`config.mk`:
```
export PLATFORM = asap7
export DESIGN_NAME = nibble_serial_add_ctrl
export DESIGN_NICKNAME = d
export VERILOG_FILES = /design/src/rtl/fadd_pkg.sv /design/src/rtl/nibble_serial_add_ctrl.sv
export SDC_FILE = /design/constraint.sdc
export NUM_CORES = 1
export LEC_CHECK = 0
export BUFFER_PORTS_ARGS = -buffer_cell BUFx4_ASAP7_75t_R
export CAP_MARGIN = 20
export CORE_MARGIN = 1
export CORE_UTILIZATION = 45
export CORNER = BC
export DETAILED_ROUTE_END_ITERATION = 10
export PLACE_DENSITY = 0.78
export SYNTH_ARGS = -nofsm -noshare
export SYNTH_HDL_FRONTEND = slang
export SYNTH_SLANG_ARGS = --single-unit
```
`constraint.sdc`:
```
# times in ps, capacitances in fF
create_clock -name clk -period 170 [get_ports clk]
set_clock_uncertainty 5 [all_clocks]
set_input_delay 25.5 -clock clk [delete_from_list [all_inputs] [get_ports clk]]
set_output_delay 25.5 -clock clk [all_outputs]
set_load 10 [all_outputs]
```
`src/rtl/fadd_pkg.sv`:
```
// fadd_pkg: definitions shared by the FloatAdd adder path.
//   - KGP_* : 2-bit kill/generate/propagate carry codes used between
//             4-bit slices (00 = kill, 11 = generate, 01/10 = propagate).
//   - state_e : sequencer state encoding (IDLE / RUN / DONE).
//   - kgp_resolve : turns a slice carry-out code plus the carry that entered
//                   the slice into the actual carry bit.
package fadd_pkg;

    localparam logic [1:0] KGP_KILL  = 2'b00;
    localparam logic [1:0] KGP_GEN   = 2'b11;
    localparam logic [1:0] KGP_PROP0 = 2'b01;
    localparam logic [1:0] KGP_PROP1 = 2'b10;

    typedef enum logic [1:0] {
        IDLE = 2'd0,
        RUN  = 2'd1,
        DONE = 2'd2
    } state_e;

    function automatic logic kgp_resolve(input logic [1:0] code, input logic cin);
        logic c;
        case (code)
            KGP_KILL:  c = 1'b0;
            KGP_GEN:   c = 1'b1;
            KGP_PROP0: c = cin;
            KGP_PROP1: c = cin;
            default:   c = cin;
        endcase
        return c;
    endfunction

endpackage

```
`src/rtl/nibble_serial_add_ctrl.sv`:
```
// nibble_serial_add_ctrl: time-shares one external 4-bit adder slice to add
// or subtract two WIDTH-bit operands, one nibble per clock, LSB first. The
// carry between nibbles is threaded through the slice as a kill/generate code.
// One operation is in flight at a time.
//
// Ports:
//   clk, rst         rising-edge clock, synchronous active-high reset
//   in_valid/ready   request handshake; in_a, in_b, in_cin, in_sub sampled
//                    only on acceptance (in_cin ignored when in_sub=1)
//   out_valid/ready  result handshake; out_sum, out_cout, out_ovf held
//                    stable while out_valid=1 and out_ready=0
//   slice_a/b/kin    nibble operands and carry-in code to the slice
//   slice_sum/kout   combinational slice result and carry-out code
//
// WIDTH must be a multiple of 4 and at least 8. A request accepted on edge T
// produces out_valid after edge T+NIB.
module nibble_serial_add_ctrl
    import fadd_pkg::*;
#(
    parameter int WIDTH = 16
) (
    input  logic             clk,
    input  logic             rst,
    input  logic             in_valid,
    output logic             in_ready,
    input  logic [WIDTH-1:0] in_a,
    input  logic [WIDTH-1:0] in_b,
    input  logic             in_cin,
    input  logic             in_sub,
    output logic             out_valid,
    input  logic             out_ready,
    output logic [WIDTH-1:0] out_sum,
    output logic             out_cout,
    output logic             out_ovf,
    output logic [3:0]       slice_a,
    output logic [3:0]       slice_b,
    output logic [1:0]       slice_kin,
    input  logic [3:0]       slice_sum,
    input  logic [1:0]       slice_kout
);

    localparam int NIB   = WIDTH / 4;
    localparam int IDX_W = (NIB > 1) ? $clog2(NIB) : 1;
    localparam logic [IDX_W-1:0] IDX_LAST = IDX_W'(NIB - 1);

    state_e           state_q;
    logic [IDX_W-1:0] idx_q;
    logic             carry_q;
    logic [WIDTH-1:0] a_q;
    logic [WIDTH-1:0] b_q;     // already inverted for subtraction
    logic [WIDTH-1:0] res_q;
    logic             carry_d;

    assign carry_d = kgp_resolve(slice_kout, carry_q);

    always_ff @(posedge clk) begin
        if (rst) begin
            state_q <= IDLE;
            idx_q   <= '0;
            carry_q <= 1'b0;
            a_q     <= '0;
            b_q     <= '0;
            res_q   <= '0;
        end else begin
            case (state_q)
                IDLE: begin
                    if (in_valid) begin
                        a_q     <= in_a;
                        // Subtraction is A + ~B + 1: invert B and force carry-in.
                        b_q     <= in_sub ? ~in_b : in_b;
                        carry_q <= in_sub ? 1'b1 : in_cin;
                        idx_q   <= '0;
                        state_q <= RUN;
                    end
                end
                RUN: begin
                    res_q[4*idx_q +: 4] <= slice_sum;
                    carry_q             <= carry_d;
                    if (idx_q == IDX_LAST) begin
                        // idx stays parked at the last nibble; it is reloaded on acceptance.
                        state_q <= DONE;
                    end else begin
                        idx_q <= idx_q + IDX_W'(1);
                    end
                end
                DONE: begin
                    if (out_ready) begin
                        state_q <= IDLE;
                    end
                end
                default: state_q <= IDLE;
            endcase
        end
    end

    // in_ready is held low during reset even though state already reads IDLE.
    assign in_ready  = (state_q == IDLE) && !rst;
    assign out_valid = (state_q == DONE);

    // Result outputs are forced to zero outside DONE so no partial sum is visible.
    assign out_sum  = out_valid ? res_q : '0;
    assign out_cout = out_valid && carry_q;
    assign out_ovf  = out_valid && (a_q[WIDTH-1] == b_q[WIDTH-1])
                                && (res_q[WIDTH-1] != a_q[WIDTH-1]);

    always_comb begin
        slice_a   = 4'h0;
        slice_b   = 4'h0;
        slice_kin = KGP_KILL;
        if (state_q == RUN) begin
            slice_a   = a_q[4*idx_q +: 4];
            slice_b   = b_q[4*idx_q +: 4];
            slice_kin = carry_q ? KGP_GEN : KGP_KILL;
        end
    end

endmodule
```
Word-level counts from Yosys, hierarchy flattened
Cells that the tools add are included.
{"block": "word_totals", "ff_bits": 53, "word_cells": 57, "out_inout_bits": 30}
{"block": "op_classes", "eq_ne": 13, "n_bitwise": 1, "shift": 4, "add_sub_neg": 2, "n_mux": 18, "n_reduce_logical": 13}
{"op": "4-bit negation with 34-bit output", "n": 1}
{"op": "4-bit by 34-bit variable shift with 16-bit output, first input constant", "n": 1}
{"op": "4-bit by 34-bit variable part select with 16-bit output", "n": 1}
{"op": "16-bit two-way mux", "n": 2}
{"op": "16-bit by 5-bit variable part select with 4-bit output", "n": 2}
{"op": "16-bit bitwise mux", "n": 1}
{"op": "16-bit inverter", "n": 1}
{"op": "2-bit two-way mux", "n": 7}
{"op": "3-bit AND reduction", "n": 3}
{"op": "2-bit == test, second input constant", "n": 4}
{"op": "4-bit two-way mux", "n": 2}
{"op": "2-bit != test, second input constant", "n": 4}
{"op": "2-bit case mux with 3 select lines", "n": 1}
{"op": "2-bit by 1-bit == test with 1-bit output, second input constant", "n": 2}
{"op": "1-bit logical AND", "n": 4}
{"op": "2-bit logical NOT", "n": 2}
{"op": "1-bit case mux with 2 select lines", "n": 2}
{"op": "2-bit case mux with 2 select lines", "n": 1}
{"op": "2-bit by 1-bit adder with 2-bit output, second input constant", "n": 1}
{"op": "1-bit two-way mux", "n": 2}
{"op": "2-bit by 1-bit != test with 1-bit output, second input constant", "n": 1}
{"op": "2-bit AND reduction", "n": 1}
{"op": "2-bit nonzero test", "n": 1}
{"op": "2-bit OR reduction", "n": 1}
{"op": "3 further kinds", "n": 3}

Longest topological paths before layout
Gate-level depths: netlist of run 1.
{"block": "logic_depth", "ltp_word": 4, "ltp_mapped": 6, "depth_no_buf": 4}

Worst setup path before layout of run 1
OpenSTA, ideal clock, no wires.
{"block": "synth_path", "kind": "register -> output", "from": "register state_q[1]", "to": "output out_ovf", "stages_incl_launch_ff": 6, "arrival_ps": 148.7, "setup_slack_ps": -9.2, "required_time_ps": 139.5, "n_path_buf": 1, "path_cell_list": "DFFHQNx1 BUFx6f INVx4 NAND2x2 INVx1 OA21x2"}
{"block": "synth_via", "elab_chain_len": 3}
{"element": "start: declaration", "line": "nibble_serial_add_ctrl.sv:46", "rtl": "state_e state_q;"}
{"element": "start signal: assignment", "line": "nibble_serial_add_ctrl.sv:58", "rtl": "state_q <= IDLE;"}
{"element": "start signal: assignment", "line": "nibble_serial_add_ctrl.sv:73", "rtl": "state_q <= RUN;"}
{"element": "start signal: assignment", "line": "nibble_serial_add_ctrl.sv:81", "rtl": "state_q <= DONE;"}
{"element": "2-bit == test", "line": "nibble_serial_add_ctrl.sv:98", "rtl": "assign out_valid = (state_q == DONE);"}
{"element": "via out_valid", "line": "nibble_serial_add_ctrl.sv:30", "rtl": "output logic out_valid,"}
{"element": "1-bit logical AND", "line": "nibble_serial_add_ctrl.sv:103", "rtl": "assign out_ovf = out_valid && (a_q[WIDTH-1] == b_q[WIDTH-1])"}
{"element": "1-bit logical AND", "line": "nibble_serial_add_ctrl.sv:104", "rtl": "&& (res_q[WIDTH-1] != a_q[WIDTH-1]);"}
{"element": "end: declaration", "line": "nibble_serial_add_ctrl.sv:34", "rtl": "output logic out_ovf,"}
The timed path passes the listed nets, and every way through them passes these cells.

Final worst setup path of run 1
{"block": "layout_path", "from": "register idx_q[1]", "to": "output slice_a[0]"}
{"block": "layout_via", "elab_chain_len": 2}
{"element": "start: declaration", "line": "nibble_serial_add_ctrl.sv:47", "rtl": "logic [IDX_W-1:0] idx_q;"}
{"element": "start signal: assignment", "line": "nibble_serial_add_ctrl.sv:83", "rtl": "idx_q <= idx_q + IDX_W'(1);"}
{"element": "16-bit by 5-bit variable part select with 4-bit output", "line": "nibble_serial_add_ctrl.sv:111", "rtl": "slice_a = a_q[4*idx_q +: 4];"}
{"element": "4-bit two-way mux", "line": "nibble_serial_add_ctrl.sv:110", "rtl": "if (state_q == RUN) begin"}
{"element": "end: declaration", "line": "nibble_serial_add_ctrl.sv:35", "rtl": "output logic [3:0] slice_a,"}
Every way passes these cells.

==> results of run 1 <==
[state kept, by name (all words and copies together) (netlist names)]
register and count:
b_q 16, idx_q 2, carry_q 1, res_q 16, a_q 16, state_q 2
[synthesized netlist by cell type, drive strengths merged]
cell / instances / share of area [%]
NAND3: 1 / 0.71
XOR2: 8 / 3.1
AND2: 10 / 2.1
NOR2: 24 / 5.1
AND4: 3 / 0.75
DFFHQN: 53 / 38
OA21: 21 / 5.2
OR2: 8 / 1.7
OR4: 3 / 0.75
XNOR2: 8 / 3.1
AOI211: 2 / 0.85
AND3: 8 / 2.0
OR3: 1 / 0.21
AO21: 2 / 0.43
NAND2: 49 / 11
BUF: 28 / 7.0
OA211: 56 / 16
INV: 24 / 2.7
[layer usage]
layer | routed length, µm | vias to the layer above
M1 | - | 1273
M2 | 333 | 1705
M3 | 452 | 206
M4 | 91 | 32
M5 | 27 | 0
M6 | 0 | 0
M7 | 0 | -
[cells in the final DEF, fill, tap and decap left out, drive strengths merged, types with 4 or more instances in the layout]
cell / n
BUF: 140
OA211: 56
DFFHQN: 53
NAND2: 49
INV: 24
NOR2: 24
OA21: 21
AND3: 11
AND2: 10
XOR2: 8
OR2: 8
XNOR2: 8
OR4: 4
[cell type report]
cell class | count | area share [%]
inverter | 24 | 1.99
clock buffer | 8 | 1.42
tap | 70 | 3.48
multi-input combinational | 208 | 39.9
timing repair buffer | 132 | 26.9
sequential | 53 | 26.3
[power by group]
| part | switching [mW] | internal [mW] |
|---|---|---|
| registers | 0.0218 | 0.509 |
| clock network | 0.150 | 0.109 |
| logic | 0.129 | 0.184 |
| total | 0.300 | 0.802 |
[repair_timing]
action / in CTS / in global routing
pin swaps: 29 / 11
setup buffers: 5 / 14
cloned: 5 / 6
endpoints found under the setup margin: 35 / 76
hold buffers: 5 / 6
gates resized for setup: 105 / 23
endpoints found under the hold margin: 4 / 6
[metrics by stage]
step	power [mW]	area, µm²	setup TNS, ps	util [%]	std cells
after floorplan	0.746	41.2	-90.3	-	309
after global placement	0.805	50.1	-25.4	55.8	446
after detailed placement	0.807	50.1	-47.2	55.8	446
after CTS	1.07	55.3	-1159	61.6	469
after global routing	1.13	58.7	-1693	65.4	495
final	1.10	58.7	-1513	65.4	495
[final timing paths]
path / end / startpoint / cells past startpoint / slack (ps)
worst min-delay path: res_q[5] / slice_sum[1] / 2 / 2
worst max register to register: res_q[4] / idx_q[1] / 6 / -15
worst min register to register: a_q[11] / a_q[11] / 2 / 49
worst max-delay path: slice_a[0] / idx_q[1] / 5 / -54
[critical path, delay by kind of cell, from the launching register on]
kind | cells | cell delay [ps]
buf+inv | 2 | 37
flops | 1 | 59
simple gates | 1 | 6
compound gates | 2 | 44
[logic make-up after synthesis]
kind of cell / count (synthesis) / share of synthesized area (%)
flip-flops: 53 / 37.7
AND/OR/NAND/NOR: 107 / 23.9
XOR/XNOR: 16 / 6.25
buffers and inverters: 52 / 9.73
AO/OA/AOI/OAI: 81 / 22.4
==> insert_results.sql, run 1 <==
INSERT INTO impl_metrics (metric_group, metric, value, unit) VALUES
('clock_tree', 'cts_tree', 'done', ''),
('sta', 'hold_ws', '1.89', 'ps'),
('yosys', 'synthCells', '309', ''),
('floorplanning', 'io-pin-count', '74', ''),
('hold_path', 'holdCritPathClass', 'in -> reg', ''),
('drt', 'postRouteAntennaNets', '0', ''),
('sta', 'slew-limit-headroom', '80.2', '%'),
('sta', 'grt_setup_unrepaired', 'true', ''),
('floorplanning', 'design.die.area', '133', 'µm²'),
('yosys', 'syn_avg_cell_area', '0.133', 'µm²'),
('floorplanning', 'die_w', '11.6', 'µm'),
('sta', 'timing.final.hold_violations', '0', ''),
('pwr', 'total_leakage_power', '45.7', 'nW'),
('global_routing', 'grtUsagem4', '2.41', '%'),
('yosys', 'syn_nets', '353', ''),
('global_routing', 'gr-usage-m2', '17.8', '%'),
('setup_path', 'worst_setup_path_end_kind', 'output pin', ''),
('drt', 'postRouteWirelength', '905', 'µm'),
('yosys', 'synth_sequential_area_ratio', '37.7', '%'),
('finish', 'drive_gt1_share', '66.6', '%'),
('clock_tree', 'worst_setup_hold_path_clk_slew', '36', 'ps'),
('setup_path', 'start_kind', 'flop', ''),
('setup_path', 'worst_path_most_repeated_cell', 'BUFx6f', ''),
('finish', 'regArea', '15.5', 'µm²'),
('global_routing', 'grt_pass1_vias', '2922', ''),
('global_routing', 'grt.busiest_layer', 'M2', ''),
('clock_tree', 'worst_skew_pair.late_latency', '44', 'ps'),
('drt', 'drc_errors', '0', ''),
('global_routing', 'globalRoute.totalOverflow', '0', ''),
('setup_path', 'critPathKind', 'reg -> out', ''),
('global_routing', 'grt_start_max_net_pins', '35', ''),
('pwr', 'peakVddDrop', '5.66', 'mV'),
('finish', 'multi_input_gate_area', '23.4', 'µm²'),
('run', 'timing.max_cap.violations', '0', ''),
('drt', 'routed_wire_length_per_instance', '1.83', 'µm'),
('drt', 'detailedRoute.firstPassIterationCount', '4', ''),
('sta', 'worst_slew_pin_slew', '63.4', 'ps'),
('clock_tree', 'maximum_level_of_the_cts_h_tree', '2', ''),
('pwr', 'power-per-cell-area', '18800', 'nW/µm²'),
('floorplanning', 'core_region_area', '89.8', 'µm²'),
('clock_tree', 'cts_max_path_buffers', '2', ''),
('place', 'port_buffers', '73', ''),
('floorplanning', 'floorplan.die.height', '11.6', 'µm'),
('clock_tree', 'cts-buffers-inserted', '5', ''),
('drt', 'dr_total_vias', '3216', ''),
('outcome', 'status', 'complete, but fails checks', ''),
('yosys', 'ys.warnings.count', '1', ''),
('setup_path', 'critical_path_arrival', '194', 'ps'),
('place', 'routabilityCongestion', '0.519', ''),
('setup_path', 'slowest_delay', '59', 'ps'),
('setup_path', 'cp_slowest_cell', 'DFFHQNx2', ''),
('place', 'dp.final_hpwl', '580', 'µm'),
('finish', 'area_growth_from_synthesis_to_final_layout', '43.1', '%'),
('global_routing', 'grt_first_pass_wirelength', '1360', 'µm'),
('setup_path', 'cp_cell_sequence', 'BUFx6f > NAND2x1 > OA211x2 > OA21x2 > BUFx6f', ''),
('floorplanning', 'start_util', '45.7', '%'),
('clock_tree', 'tritoncts_num_sinks', '53', ''),
('drt', 'drtIter0Drc', '80', ''),
('yosys', 'synth.distinct_cells', '25', ''),
('sta', 'max_freq', '4460', 'MHz'),
('drt', 'detail_route.vias_per_cell', '6.50', ''),
('setup_path', 'crit_path_max_fanout', '8', ''),
('sta', 'min_period_over_period', '132', '%'),
('finish', 'diodes', '0', ''),
('finish', 'fill_cells', '411', ''),
('sta', 'min_period', '224', 'ps'),
('setup_path', 'worstPathRequired', '140', 'ps'),
('outcome', 'violations_in_the_final_reports', 'setup timing', ''),
('yosys', 'synth_area', '41.0', 'µm²'),
('sta', 'report.final.slew_viol_count', '0', ''),
('place', 'detailedPlace.worstSlack', '-6.44', 'ps'),
('global_routing', 'gr-usage-all-layers', '7.70', '%'),
('finish', 'nNetsFinal', '468', ''),
('sta', 'worst_slack', '-54.4', 'ps'),
('floorplanning', 'placement_rows', '35', ''),
('sta', 'finalSetupViolations', '72', ''),
('clock_tree', 'clock_tree.root_cell', 'BUFx2', ''),
('global_routing', 'grt.m3_usage', '15.1', '%'),
('yosys', 'ys_seq_elements', '53', '');
Power figures use the tool's default switching activity.
==> inputs of run 2 (changes only) <==
==> constraint.sdc (replaced) <==
# times in ps, capacitances in fF
create_clock -name clk -period 245 [get_ports clk]
set_clock_uncertainty 5 [all_clocks]
set_input_delay 36.75 -clock clk [delete_from_list [all_inputs] [get_ports clk]]
set_output_delay 36.75 -clock clk [all_outputs]
set_load 10 [all_outputs]
==> insert_results.sql, run 2 (synthesized netlist as in run 1, its figures left out) <==
INSERT INTO impl_metrics (metric_group, metric, value, unit) VALUES
('drt', 'drtIter0Drc', '123', ''),
('setup_path', 'critical_path_arrival', '196', 'ps'),
('clock_tree', 'clock_tree.root_cell', 'BUFx2', ''),
('sta', 'worst_slack', '6.96', 'ps'),
('setup_path', 'critPathKind', 'reg -> out', ''),
('global_routing', 'grt_start_max_net_pins', '53', ''),
('floorplanning', 'die_w', '11.6', 'µm'),
('pwr', 'total_leakage_power', '34.0', 'nW'),
('global_routing', 'gr-usage-all-layers', '6.89', '%'),
('finish', 'diodes', '0', ''),
('sta', 'report.final.slew_viol_count', '0', ''),
('setup_path', 'worst_setup_path_end_kind', 'output pin', ''),
('global_routing', 'grt_first_pass_wirelength', '1210', 'µm'),
('floorplanning', 'placement_rows', '35', ''),
('finish', 'fill_cells', '460', ''),
('sta', 'timing.final.hold_violations', '0', ''),
('setup_path', 'cp_cell_sequence', 'BUFx10 > NAND2x1 > OA211x2 > OA21x2 > BUFx4', ''),
('floorplanning', 'core_region_area', '89.8', 'µm²'),
('hold_path', 'worst_hold_path.endpoint', 'a_q[1]', ''),
('drt', 'drc_errors', '0', ''),
('sta', 'min_period_over_period', '97.2', '%'),
('hold_path', 'min_from', 'in_a[1]', ''),
('finish', 'nNetsFinal', '415', ''),
('pwr', 'power-per-cell-area', '14900', 'nW/µm²'),
('setup_path', 'slowest_delay', '44', 'ps'),
('setup_path', 'cp_slowest_cell', 'DFFHQNx1', ''),
('drt', 'postRouteWirelength', '738', 'µm'),
('clock_tree', 'tritoncts_num_sinks', '53', ''),
('pwr', 'peakVddDrop', '4.17', 'mV'),
('drt', 'detail_route.vias_per_cell', '6.33', ''),
('clock_tree', 'maximum_level_of_the_cts_h_tree', '2', ''),
('setup_path', 'critical_register_to_register_path_startpoint', 'state_q[0]', ''),
('sta', 'grt_setup_unrepaired', 'false', ''),
('setup_path', 'worstPathRequired', '203', 'ps'),
('sta', 'setup_tns', '0', 'ps'),
('finish', 'largest_registers', 'a_q: 16 flops, b_q: 16 flops, res_q: 16 flops', ''),
('sta', 'worst_slew_pin_slew', '78.6', 'ps'),
('sta', 'finalSetupViolations', '0', ''),
('setup_path', 'crit_path_max_fanout', '38', ''),
('global_routing', 'globalRoute.totalOverflow', '0', ''),
('clock_tree', 'worst_skew_pair.late_latency', '43', 'ps'),
('setup_path', 'start_kind', 'flop', ''),
('drt', 'postRouteAntennaNets', '0', ''),
('clock_tree', 'cts-buffers-inserted', '5', ''),
('global_routing', 'grt_pass1_vias', '2629', ''),
('sta', 'slew-limit-headroom', '75.4', '%'),
('clock_tree', 'worst_setup_hold_path_clk_slew', '39', 'ps'),
('drt', 'dr_total_vias', '2799', ''),
('hold_path', 'holdCritPathClass', 'in -> reg', ''),
('drt', 'detailedRoute.firstPassIterationCount', '4', ''),
('floorplanning', 'floorplan.die.height', '11.6', 'µm'),
('sta', 'min_period', '238', 'ps'),
('outcome', 'status', 'complete, no violations', ''),
('finish', 'area_growth_from_synthesis_to_final_layout', '21.3', '%'),
('hold_path', 'hold-path-cell-count', '2', ''),
('setup_path', 'timing.rr.end', 'res_q[5]', ''),
('finish', 'post-route-util', '55.5', '%'),
('finish', 'most_frequent_cells_in_the_layout', '73 x BUFx4, 56 x OA211x2, 52 x DFFHQNx1', ''),
('run', 'timing.max_cap.violations', '0', ''),
('setup_path', 'cp_top_family', 'buffers and inverters', ''),
('place', 'dp.final_hpwl', '541', 'µm'),
('finish', 'drive_gt1_share', '55.9', '%'),
('clock_tree', 'cts_tree', 'done', ''),
('setup_path', 'ff2ff_setup_slack', '51', 'ps'),
('clock_tree', 'cts_max_path_buffers', '2', ''),
('place', 'port_buffers', '73', ''),
('floorplanning', 'design.die.area', '133', 'µm²'),
('place', 'routabilityCongestion', '0.520', ''),
('sta', 'max_freq', '4200', 'MHz'),
('floorplanning', 'io-pin-count', '74', ''),
('drt', 'routed_wire_length_per_instance', '1.67', 'µm'),
('setup_path', 'rr_worst_depth', '5', ''),
('setup_path', 'timing.critical_path.buf_inv', '2', ''),
('floorplanning', 'start_util', '45.7', '%'),
('finish', 'layout_commonest_cell', 'BUFx4', ''),
('place', 'detailedPlace.worstSlack', '41.1', 'ps');
[run 2: cell count changes in the layout (fill, tap and decap cells not counted), sizes merged]
cell / delta
INV: +2
AND3: -3
OR4: -1
BUF: -51
[run 2: layer usage]
metal	share of wire, %	global-route usage (%)	vias to the layer above	wire [µm]
M1	-	-	1158	-
M2	40	16.0	1452	294
M3	46	12.9	156	337
M4	10	2.53	33	76
M5	3.9	2.31	0	29
M6	0	0	0	0
M7	0	0	-	0
[run 2: where the power goes]
part	internal, mW	total (mW)	switching, mW
combinational	0.0962	0.173	0.0765
sequential	0.354	0.368	0.0140
clock	0.0892	0.202	0.112
total	0.539	0.742	0.203
[run 2: through the flow]
step / power, mW / instance area, µm² / hold WS (ps) / std cells
final: 0.742 / 49.8 / 8.55 / 442
after global routing: 0.763 / 49.8 / 5.66 / 442
after CTS: 0.745 / 49.7 / 8.51 / 442
after detailed placement: 0.551 / 48.5 / 46.4 / 432
after global placement: 0.549 / 48.5 / 46.1 / 432
after floorplan: 0.517 / 41.0 / 27.0 / 309
[run 2: cell type report]
cell class	instances	area [µm²]	share of cell area (%)
tap	70	2.04	4.10
inverter	24	1.12	2.25
clock buffer	6	0.802	1.61
sequential	53	15.5	31.1
clock inverter	2	0.175	0.351
timing repair buffer	83	8.54	17.2
multi-input combinational	204	21.7	43.5
[run 2: how the worst max path moves through the flow]
| stage | from | endpoint | slack, ps | depth (start not counted) |
|---|---|---|---|---|
| floorplan | state_q[1] | out_ovf | 55 | 5 |
| global placement | state_q[0] | out_sum[5] | 43 | 4 |
| detailed placement | state_q[0] | out_sum[8] | 41 | 4 |
| CTS | state_q[1] | slice_b[3] | 5 | 4 |
| global route | idx_q[1] | slice_b[1] | 0.9 | 5 |
| finish | idx_q[1] | slice_b[1] | 7 | 5 |
[run 2: repair_timing]
item | CTS | global route
gates resized for setup | 1 | 2
endpoints found under the setup margin | 17 | 8
endpoints found under the hold margin | 2 | 0
hold buffers | 1 | 0
setup buffers | 1 | 0
==> inputs of run 3 (changes only) <==
--- a/config.mk
+++ b/config.mk
@@ -11,6 +11,7 @@
 export CORE_UTILIZATION = 45
 export CORNER = BC
 export DETAILED_ROUTE_END_ITERATION = 10
+export GPL_TIMING_DRIVEN = 0
 export PLACE_DENSITY = 0.78
 export SYNTH_ARGS = -nofsm -noshare
 export SYNTH_HDL_FRONTEND = slang
==> insert_results.sql, run 3 (synthesized netlist as in run 1, its figures left out) <==
INSERT INTO impl_metrics (metric_group, metric, value, unit) VALUES
('floorplanning', 'io-pin-count', '74', ''),
('clock_tree', 'cts_max_path_buffers', '2', ''),
('floorplanning', 'core_region_area', '89.8', 'µm²'),
('pwr', 'seqPwrFrac', '45.8', '%'),
('setup_path', 'crit_start', 'idx_q[1]', ''),
('pwr', 'power.share.clock', '30.7', '%'),
('finish', 'fill_cells', '501', ''),
('drt', 'm3_wirelength', '387', 'µm'),
('finish', 'most_frequent_cells_in_the_layout', '64 x BUFx4, 56 x OA211x2, 52 x DFFHQNx1', ''),
('pwr', 'netSwitchingPower', '203', 'µW'),
('floorplanning', 'design.die.area', '133', 'µm²'),
('floorplanning', 'start_util', '45.7', '%'),
('drt', 'drtIter0Drc', '72', ''),
('setup_path', 'crit_path_max_fanout', '10', ''),
('drt', 'detailedRoute.firstPassIterationCount', '3', ''),
('clock_tree', 'maximum_level_of_the_cts_h_tree', '2', ''),
('drt', 'detail_route.wirelength.m2', '306', 'µm'),
('drt', 'postRouteWirelength', '814', 'µm'),
('hold_path', 'holdCritPathClass', 'in -> reg', ''),
('drt', 'postRouteAntennaNets', '0', ''),
('sta', 'timing.final.hold_violations', '0', ''),
('global_routing', 'gr-usage-all-layers', '7.60', '%'),
('finish', 'nNetsFinal', '438', ''),
('clock_tree', 'tritoncts_num_sinks', '53', ''),
('sta', 'worst_slew_pin_slew', '37.5', 'ps'),
('hold_path', 'min_from', 'out_ready', ''),
('pwr', 'sw_frac_of_total', '25.3', '%'),
('clock_tree', 'cts_tree', 'done', ''),
('floorplanning', 'placement_rows', '35', ''),
('clock_tree', 'cts-buffers-inserted', '5', ''),
('drt', 'drc_errors', '0', ''),
('run', 'timing.max_cap.violations', '0', ''),
('clock_tree', 'clock_tree.root_cell', 'BUFx2', ''),
('setup_path', 'start_kind', 'flop', ''),
('sta', 'min_period', '237', 'ps'),
('sta', 'grt_setup_unrepaired', 'false', ''),
('finish', 'layout_commonest_cell', 'BUFx4', ''),
('pwr', 'peakVddDrop', '5.06', 'mV'),
('global_routing', 'globalRoute.totalOverflow', '0', ''),
('pwr', 'total_leakage_power', '37.8', 'nW'),
('finish', 'area_growth_from_synthesis_to_final_layout', '28.5', '%'),
('drt', 'detail_route.vias_per_cell', '6.39', ''),
('setup_path', 'critPathKind', 'reg -> out', ''),
('floorplanning', 'floorplan.die.height', '11.6', 'µm'),
('sta', 'setup_tns', '0', 'ps'),
('outcome', 'status', 'complete, no violations', ''),
('clock_tree', 'worst_setup_hold_path_clk_slew', '36', 'ps'),
('floorplanning', 'die_w', '11.6', 'µm'),
('pwr', 'combinationalPowerShare', '23.5', '%'),
('global_routing', 'grt_first_pass_wirelength', '1330', 'µm'),
('finish', 'drive_gt1_share', '58.5', '%'),
('setup_path', 'critical_path_arrival', '195', 'ps'),
('drt', 'routed_wire_length_per_instance', '1.75', 'µm'),
('place', 'routabilityCongestion', '0.522', ''),
('global_routing', 'grt_start_max_net_pins', '17', ''),
('drt', 'dr_total_vias', '2973', ''),
('sta', 'finalSetupViolations', '0', ''),
('finish', 'diodes', '0', ''),
('finish', 'largest_registers', 'a_q: 16 flops, b_q: 16 flops, res_q: 16 flops', ''),
('drt', 'detailroute.wirelength.m4', '87', 'µm'),
('sta', 'min_period_over_period', '96.6', '%'),
('setup_path', 'worstPathRequired', '203', 'ps'),
('clock_tree', 'worst_skew_pair.late_latency', '43', 'ps'),
('finish', 'post-route-util', '58.7', '%'),
('setup_path', 'worst_setup_path_end_kind', 'output pin', ''),
('pwr', 'power_report.internal_total', '599', 'µW'),
('sta', 'report.final.slew_viol_count', '0', ''),
('place', 'port_buffers', '72', ''),
('pwr', 'power-per-cell-area', '15200', 'nW/µm²'),
('global_routing', 'grt_pass1_vias', '2927', ''),
('sta', 'max_freq', '4220', 'MHz'),
('sta', 'slew-limit-headroom', '88.3', '%'),
('setup_path', 'critical_register_to_register_path_startpoint', 'idx_q[1]', ''),
('place', 'dp.final_hpwl', '627', 'µm');
[run 3: changes by cell type in the layout (fill, tap and decap cells not counted)]
cell,delta
INVx5,-1
BUFx4,-9
BUFx12,+2
BUFx4f,+4
AND2x4,-1
BUFx6f,+10
BUFx2,+8
AND2x2,+1
BUFx10,-1
BUFx12f,+2
BUFx3,+9
INVx3,-1
[run 3: path summary, 6_finish.rpt]
path,cells after the start,to,slack [ps]
min reg2reg,2,b_q[8],48
min,3,state_q[1],10
max reg2reg,6,res_q[1],78
max,6,slice_b[1],8
[run 3: repair_timing]
item / in CTS / in global routing
hold buffers: 1 / 0
gates resized for setup: 9 / 15
endpoints found under the setup margin: 18 / 18
pin swaps: 0 / 1
setup buffers: 3 / 2
hold endpoints to repair: 2 / 0
[run 3: power by group through the flow]
stage / clock network (mW) / logic (mW) / registers, mW
3_5_place_dp: 0 / 0.184 / 0.379
4_1_cts: 0.247 / 0.187 / 0.367
2_1_floorplan: 0 / 0.139 / 0.378
3_3_place_gp: 0 / 0.182 / 0.379
5_1_grt: 0.257 / 0.196 / 0.369
6_report: 0.246 / 0.188 / 0.367
[run 3: final cells by class]
type                       instances  area [µm²]  area share (%)
clock buffer                       8        1.27            2.41
buffer                            28        3.12            5.92
sequential                        53        15.5            29.3
multi-input combinational        204        21.6            40.9
inverter                          24        1.12            2.13
tap                               70        2.04            3.87
timing repair buffer              78        8.12            15.4
[run 3: stage by stage]
| stage | std cells | setup slack, ps | hold slack [ps] | instance area, µm² | power [mW] |
|---|---|---|---|---|---|
| final | 465 | 8.24 | 10.2 | 52.7 | 0.802 |
| after global routing | 465 | 0.0823 | 7.24 | 52.7 | 0.821 |
| after CTS | 463 | 0.655 | 9.44 | 52.2 | 0.801 |
| after detailed placement | 451 | 38.7 | 46.4 | 50.4 | 0.563 |
| after global placement | 451 | 38.4 | 46.2 | 50.4 | 0.562 |
| after floorplan | 309 | 54.5 | 27.0 | 41.0 | 0.517 |
[run 3: routing by layer]
metal,share of wire [%],GRT usage (%),vias up
M1,-,-,1204
M2,38,17.3,1541
M3,48,14.9,190
M4,11,2.44,38
M5,4.1,2.43,0
M6,0,0,0
M7,0,0,-
[run 3: critical path: stages (launching register included)]
cell and delay (ps):
DFFHQNx1 47, BUFx6f 17, BUFx6f 16, NAND2x1 7, OA211x2 25, OA21x2 18
BUFx6f 16
